File: src/rtl/unary_add_pkg.sv
// ---------------------------------------------------------------------------
// unary_add_pkg
// Shared definitions for the unary adder controller and its surroundings.
//   ua_state_t    : controller FSM state encoding (IDLE/READ/WRITE/DONE)
//   UA_W_DEFAULT  : default operand / sum / adder counter width
// ---------------------------------------------------------------------------
package unary_add_pkg;

    localparam int UA_W_DEFAULT = 13;

    typedef enum logic [1:0] {
        IDLE  = 2'd0,
        READ  = 2'd1,
        WRITE = 2'd2,
        DONE  = 2'd3
    } ua_state_t;

endpackage : unary_add_pkg

File: src/rtl/unary_add_ctrl.sv
// ---------------------------------------------------------------------------
// unary_add_ctrl
// Sequencer and collector wrapped around the unary adder datapath. Takes a
// binary operand pair over valid/ready, streams both operands into the
// adder as unary pulse trains (read phase), then flips the adder into its
// write phase and counts the returned dout ones back into a binary sum.
// Adder overflow pulses on C are OR-ed into a sticky carry.
//
// Ports:
//   clk, rst             clock (rising edge), async active-high reset
//   in_valid, in_ready   operand handshake (in_ready high only in IDLE)
//   a_bin, b_bin         W-bit operands, captured on accept
//   A, B                 unary streams to the adder
//   en, read_or_write    adder enable, phase select (0 read, 1 write)
//   dout, C              adder serial output and overflow pulse
//   out_valid, out_ready result handshake (held until accepted)
//   sum_bin, carry       (a+b) mod 2^W and overflow flag
//   chk_err              binary self-check mismatch flag
//
// Build option:
//   UNARY_ADD_SELFCHECK_EN  when defined, a binary reference adder checks
//                           every result; otherwise chk_err is tied low.
// ---------------------------------------------------------------------------
module unary_add_ctrl
    import unary_add_pkg::*;
#(
    parameter int W = UA_W_DEFAULT
) (
    input  logic         clk,
    input  logic         rst,
    input  logic         in_valid,
    output logic         in_ready,
    input  logic [W-1:0] a_bin,
    input  logic [W-1:0] b_bin,
    output logic         A,
    output logic         B,
    output logic         en,
    output logic         read_or_write,
    input  logic         dout,
    input  logic         C,
    output logic         out_valid,
    input  logic         out_ready,
    output logic [W-1:0] sum_bin,
    output logic         carry,
    output logic         chk_err
);

    ua_state_t    state_q, state_d;
    logic [W-1:0] aOp_q, aOp_d;
    logic [W-1:0] bOp_q, bOp_d;
    logic [W-1:0] len_q, len_d;
    logic [W-1:0] rdCnt_q, rdCnt_d;
    logic [W-1:0] ones_q, ones_d;
    logic         carry_q, carry_d;
    logic         firstWrite_q, firstWrite_d;
    logic [W-1:0] acceptLen;

    // Read length is the longer operand, but never zero: a 0+0 request
    // still needs one read cycle so the adder sees a well-formed phase.
    always_comb begin
        acceptLen = (a_bin > b_bin) ? a_bin : b_bin;
        if (acceptLen == '0) begin
            acceptLen = W'(1);
        end
    end

    // Main sequencer: next-state and register updates for the operation.
    // The first WRITE cycle only samples C (the overflow of the final read
    // cycle arrives one cycle late); dout is counted from the second on.
    always_comb begin
        state_d      = state_q;
        aOp_d        = aOp_q;
        bOp_d        = bOp_q;
        len_d        = len_q;
        rdCnt_d      = rdCnt_q;
        ones_d       = ones_q;
        carry_d      = carry_q;
        firstWrite_d = firstWrite_q;
        case (state_q)
            IDLE: begin
                if (in_valid) begin
                    aOp_d   = a_bin;
                    bOp_d   = b_bin;
                    len_d   = acceptLen;
                    rdCnt_d = '0;
                    ones_d  = '0;
                    carry_d = 1'b0;
                    state_d = READ;
                end
            end
            READ: begin
                carry_d = carry_q | C;
                rdCnt_d = rdCnt_q + W'(1);
                if (rdCnt_q == len_q - W'(1)) begin
                    firstWrite_d = 1'b1;
                    state_d      = WRITE;
                end
            end
            WRITE: begin
                if (firstWrite_q) begin
                    carry_d      = carry_q | C;
                    firstWrite_d = 1'b0;
                end else if (dout) begin
                    ones_d = ones_q + W'(1);
                end else begin
                    state_d = DONE;
                end
            end
            DONE: begin
                if (out_ready) begin
                    state_d = IDLE;
                end
            end
            default: state_d = IDLE;
        endcase
    end

    // State and datapath registers.
    always_ff @(posedge clk or posedge rst) begin
        if (rst) begin
            state_q      <= IDLE;
            aOp_q        <= '0;
            bOp_q        <= '0;
            len_q        <= '0;
            rdCnt_q      <= '0;
            ones_q       <= '0;
            carry_q      <= 1'b0;
            firstWrite_q <= 1'b0;
        end else begin
            state_q      <= state_d;
            aOp_q        <= aOp_d;
            bOp_q        <= bOp_d;
            len_q        <= len_d;
            rdCnt_q      <= rdCnt_d;
            ones_q       <= ones_d;
            carry_q      <= carry_d;
            firstWrite_q <= firstWrite_d;
        end
    end

    // Moore outputs. in_ready is masked by rst so nothing is accepted while
    // the adder is still being held in reset.
    always_comb begin
        in_ready      = (state_q == IDLE) && !rst;
        A             = (state_q == READ) && (rdCnt_q < aOp_q);
        B             = (state_q == READ) && (rdCnt_q < bOp_q);
        en            = (state_q == READ) || (state_q == WRITE);
        read_or_write = (state_q == WRITE);
        out_valid     = (state_q == DONE);
        sum_bin       = (state_q == DONE) ? ones_q : '0;
        carry         = carry_q;
    end

`ifdef UNARY_ADD_SELFCHECK_EN
    logic [W:0] ref_q, ref_d;
    logic       chkErr_q, chkErr_d;

    // Binary reference captured on accept; compared once, on the edge that
    // enters DONE, when ones_q and carry_q hold their final values.
    always_comb begin
        ref_d    = ref_q;
        chkErr_d = chkErr_q;
        if (state_q == IDLE && in_valid) begin
            ref_d    = {1'b0, a_bin} + {1'b0, b_bin};
            chkErr_d = 1'b0;
        end else if (state_q == WRITE && !firstWrite_q && !dout) begin
            chkErr_d = (ones_q != ref_q[W-1:0]) || (carry_q != ref_q[W]);
        end
    end

    always_ff @(posedge clk or posedge rst) begin
        if (rst) begin
            ref_q    <= '0;
            chkErr_q <= 1'b0;
        end else begin
            ref_q    <= ref_d;
            chkErr_q <= chkErr_d;
        end
    end

    assign chk_err = chkErr_q;
`else
    assign chk_err = 1'b0;
`endif

endmodule : unary_add_ctrl

File: config.mk
export PLATFORM = asap7
export DESIGN_NAME = unary_add_ctrl
export DESIGN_NICKNAME = d
export VERILOG_FILES = /design/src/rtl/unary_add_pkg.sv /design/src/rtl/unary_add_ctrl.sv
export SDC_FILE = /design/constraint.sdc
export NUM_CORES = 1
export LEC_CHECK = 0
export BUFFER_PORTS_ARGS = -buffer_cell BUFx3_ASAP7_75t_R
export CORE_AREA = 1.2 1.2 11.9 19.9
export CORNER = TC
export DETAILED_ROUTE_END_ITERATION = 12
export DIE_AREA = 0 0 13.1 21.1
export PLACE_DENSITY_LB_ADDON = 0.25
export SLEW_MARGIN = 40
export SYNTH_ARGS = -nofsm -noshare
export SYNTH_HDL_FRONTEND = slang
export SYNTH_SLANG_ARGS = --single-unit
File: constraint.sdc
# times in ps, capacitances in fF
create_clock -name clk -period 660 [get_ports clk]
set_input_delay 132 -clock clk [delete_from_list [all_inputs] [get_ports clk]]
set_output_delay 132 -clock clk [all_outputs]
set_load 1 [all_outputs]
==> impl_metrics.toml <==
[outcome]
outcome = "completed"

[sta]
relSlewSlack_pct = 46.3
skew_ps = 4.19
max_freq_ghz = 1.89
setup_tns_ps = 0
setup_violations = 0
fin_crit_sh_pct = 80.2
post-route-min-period_ps = 529
max_slew.worst_pin.slew_ps = 172
rsz0062_at_grt = "false"
holdWs_ps = 65.9
maxSlewViolCount = 0
hold_viol = 0

[job]
max-cap-violations = 0

[cts]
holdBufCountCts = 0
clockBufferDepth = 2
clock_latency_ps = 63
htreeDepth = 3
cts_resized = 0
cts_tree = "built"
cts_root_buffer = "BUFx4"
clock_sinks = 69
postCtsSetupBuffers = 0
cts_made_buffers = 9
clk_pin_slew_ps = 23

[routing]
wl_m2_um = 500
drt_iter0_drc = 98
wire_per_inst_um = 1.95
drc_errors = 0
dr.pass1.iters = 4
drtAntennaViolNets = 0
routed-wl-m4_um = 90
dr_wl_m3_um = 824
vias = 4860
routed_wl_mm = 1.46
vias_per_cell = 6.48
dr.max_layer_used = "M5"

[layout]
drive_gt1_share_pct = 32.7
area_growth_pct = 17.8
regArea_um2 = 26.2
fin_nets = 641
multiInputGateArea_um2 = 37.3
mostFrequentLayoutCells = "DFFASRHQNx1 (69), TIEHIx1 (69), NAND2x1 (57)"
antennaDiodeCount = 0
fillers = 1019

[floorplan]
rows = 68
start_util_pct = 34.6
die_area_um2 = 276
core-area_um2 = 195
die_x_um = 13.1
ios = 53
die_y_um = 21.1

[global_routing]
grt_max_degree = 70
grt_pass1_wl_mm = 2.29
grt_pass1_vias = 4615
grt-ovfl-total = 0
grt_use_total_pct = 6.53

[placed_design]
hpwlAfterDp_mm = 1.14
place_congestion = 0.563
portBuffers = 51

[power_and_ir_drop]
ir_drop_uv = 1620
p_leak_uw = 0.0573
powerDensity_nw_per_um2 = 6790

[setup_path]
path_buf_inv = 2
crit_fanout = 7
required_ps = 528
slowest_stage = "DFFASRHQNx1"
max_stage_delay_ps = 75
cp-end-kind = "output pin"
cp_common_cell = "OA211x2"
start_kind = "flip-flop"
path_class = "flip-flop to output pin"
critPathTopFamily = "compound AO/OA/AOI/OAI gates"
crit_chain = "INVx1, OA22x2, OA211x2, OA222x2, OAI22x1, OA211x2, AO211x2, AND4x1, BUFx3"
cp.arrival_ps = 397

[logic_synthesis]
yosysUniqueCellTypes = 36
netlist_instances = 498
synth_seq_area_share_pct = 38.7
synthesis.area_um2 = 67.7
yosysWarningCount = 1
synth_area_per_cell_um2 = 0.136
ys_ff_latch = 69

[hold_path]
hp-class = "flip-flop to flip-flop"
-- cell usage after synthesis --
master	instances	area, µm²
AND5x2	1	0.292
INVx1	54	2.36
BUFx3	1	0.0875
AO222x2	1	0.175
NAND2x1	57	4.99
OR4x1	9	0.919
AND2x2	11	0.962
OAI22x1	2	0.292
BUFx6f	1	0.146
AO221x1	3	0.437
AOI22x1	6	0.875
XNOR2x1	4	0.700
AO21x1	25	2.19
OR2x2	15	1.31
AND4x1	5	0.510
OA22x2	2	0.292
DFFASRHQNx1	69	26.2
OA211x2	25	2.92
OA222x2	2	0.350
TIEHIx1	1	0.0437
AO211x2	1	0.233
OA21x2	37	3.78
NOR2x1	21	1.84
AND3x1	30	2.62
AND5x1	1	0.117
OAI21x1	10	1.17
XNOR2x2	15	2.41
BUFx2	21	1.53
MAJx2	8	1.05
AOI21x1	14	1.63
TIELOx1	1	0.0437
OR3x1	20	1.75
XOR2x2	11	1.76
AO22x1	6	0.787
OR5x1	4	0.467
AO32x1	4	0.467
-- final timing paths --
| kind | startpoint | end | slack [ps] | cells after the start |
|---|---|---|---|---|
| setup / recovery | rdCnt_q[3]$_DFFE_PP0P_ | A | 131 | 9 |
| hold / removal | len_q[11]$_DFFE_PP0P_ | len_q[11]$_DFFE_PP0P_ | 66 | 1 |
| setup reg to reg | state_q[0]$_DFFE_PP0P_ | aOp_q[9]$_DFFE_PP0P_ | 253 | 5 |
| hold reg to reg | len_q[11]$_DFFE_PP0P_ | len_q[11]$_DFFE_PP0P_ | 66 | 1 |
| max in group asynchronous | rst | aOp_q[9]$_DFFE_PP0P_ | 492 | 4 |
| min in group asynchronous | rst | ones_q[10]$_DFFE_PP0P_ | 95 | 3 |
-- final cells by class --
type	instances	area share (%)
multi-input combinational	350	46.8
timing repair buffer	55	6.64
tie	70	3.84
tap	136	4.98
clock buffer	15	1.83
clock inverter	1	0.0915
inverter	54	2.98
sequential	69	32.8
-- stage by stage --
stage	setup slack (ps)	cells	total power (µW)	utilization, %	instance area (µm²)
2_1_floorplan	133	566	428	-	70.6
3_3_place_gp	177	732	460	39.7	77.5
3_5_place_dp	174	732	464	39.7	77.6
4_1_cts	125	748	543	40.5	79.1
5_1_grt	114	750	563	40.8	79.7
6_report	131	750	541	40.8	79.7
-- cell families after synthesis --
family                   synth area share [%]
AO/OA/AOI/OAI                            23.0
flip-flops                               38.7
AND/OR/NAND/NOR                          23.3
adder cells (fa/ha/maj)                  1.55
XOR/XNOR                                 7.20
buffers and inverters                    6.10
other                                   0.129
-- where the power goes --
group	switching [µW]	internal [µW]	total, µW
combinational	108	132	240
sequential	51.4	170	221
clock	42.1	37.5	79.5
total	202	339	541
-- sequential cells by signal, summed over array words and instances (netlist names) --
signal / flops
firstWrite_q: 1
ones_q: 13
bOp_q: 13
carry: 1
len_q: 13
rdCnt_q: 13
aOp_q: 13
state_q: 2
-- routing by layer --
layer / global-route usage (%) / vias to the layer above
M1: - / 1869
M2: 12.6 / 2754
M3: 14.8 / 204
M4: 1.58 / 33
M5: 2.38 / 0
M6: 0 / 0
M7: 0 / -
-- worst register-to-register path, stage by stage, from the launching register on --
cell,delay [ps]
DFFASRHQNx1,94
INVx1,69
OR3x1,73
BUFx6f,60
OR2x2,70
OA21x2,21
Power figures use the tool's default switching activity.
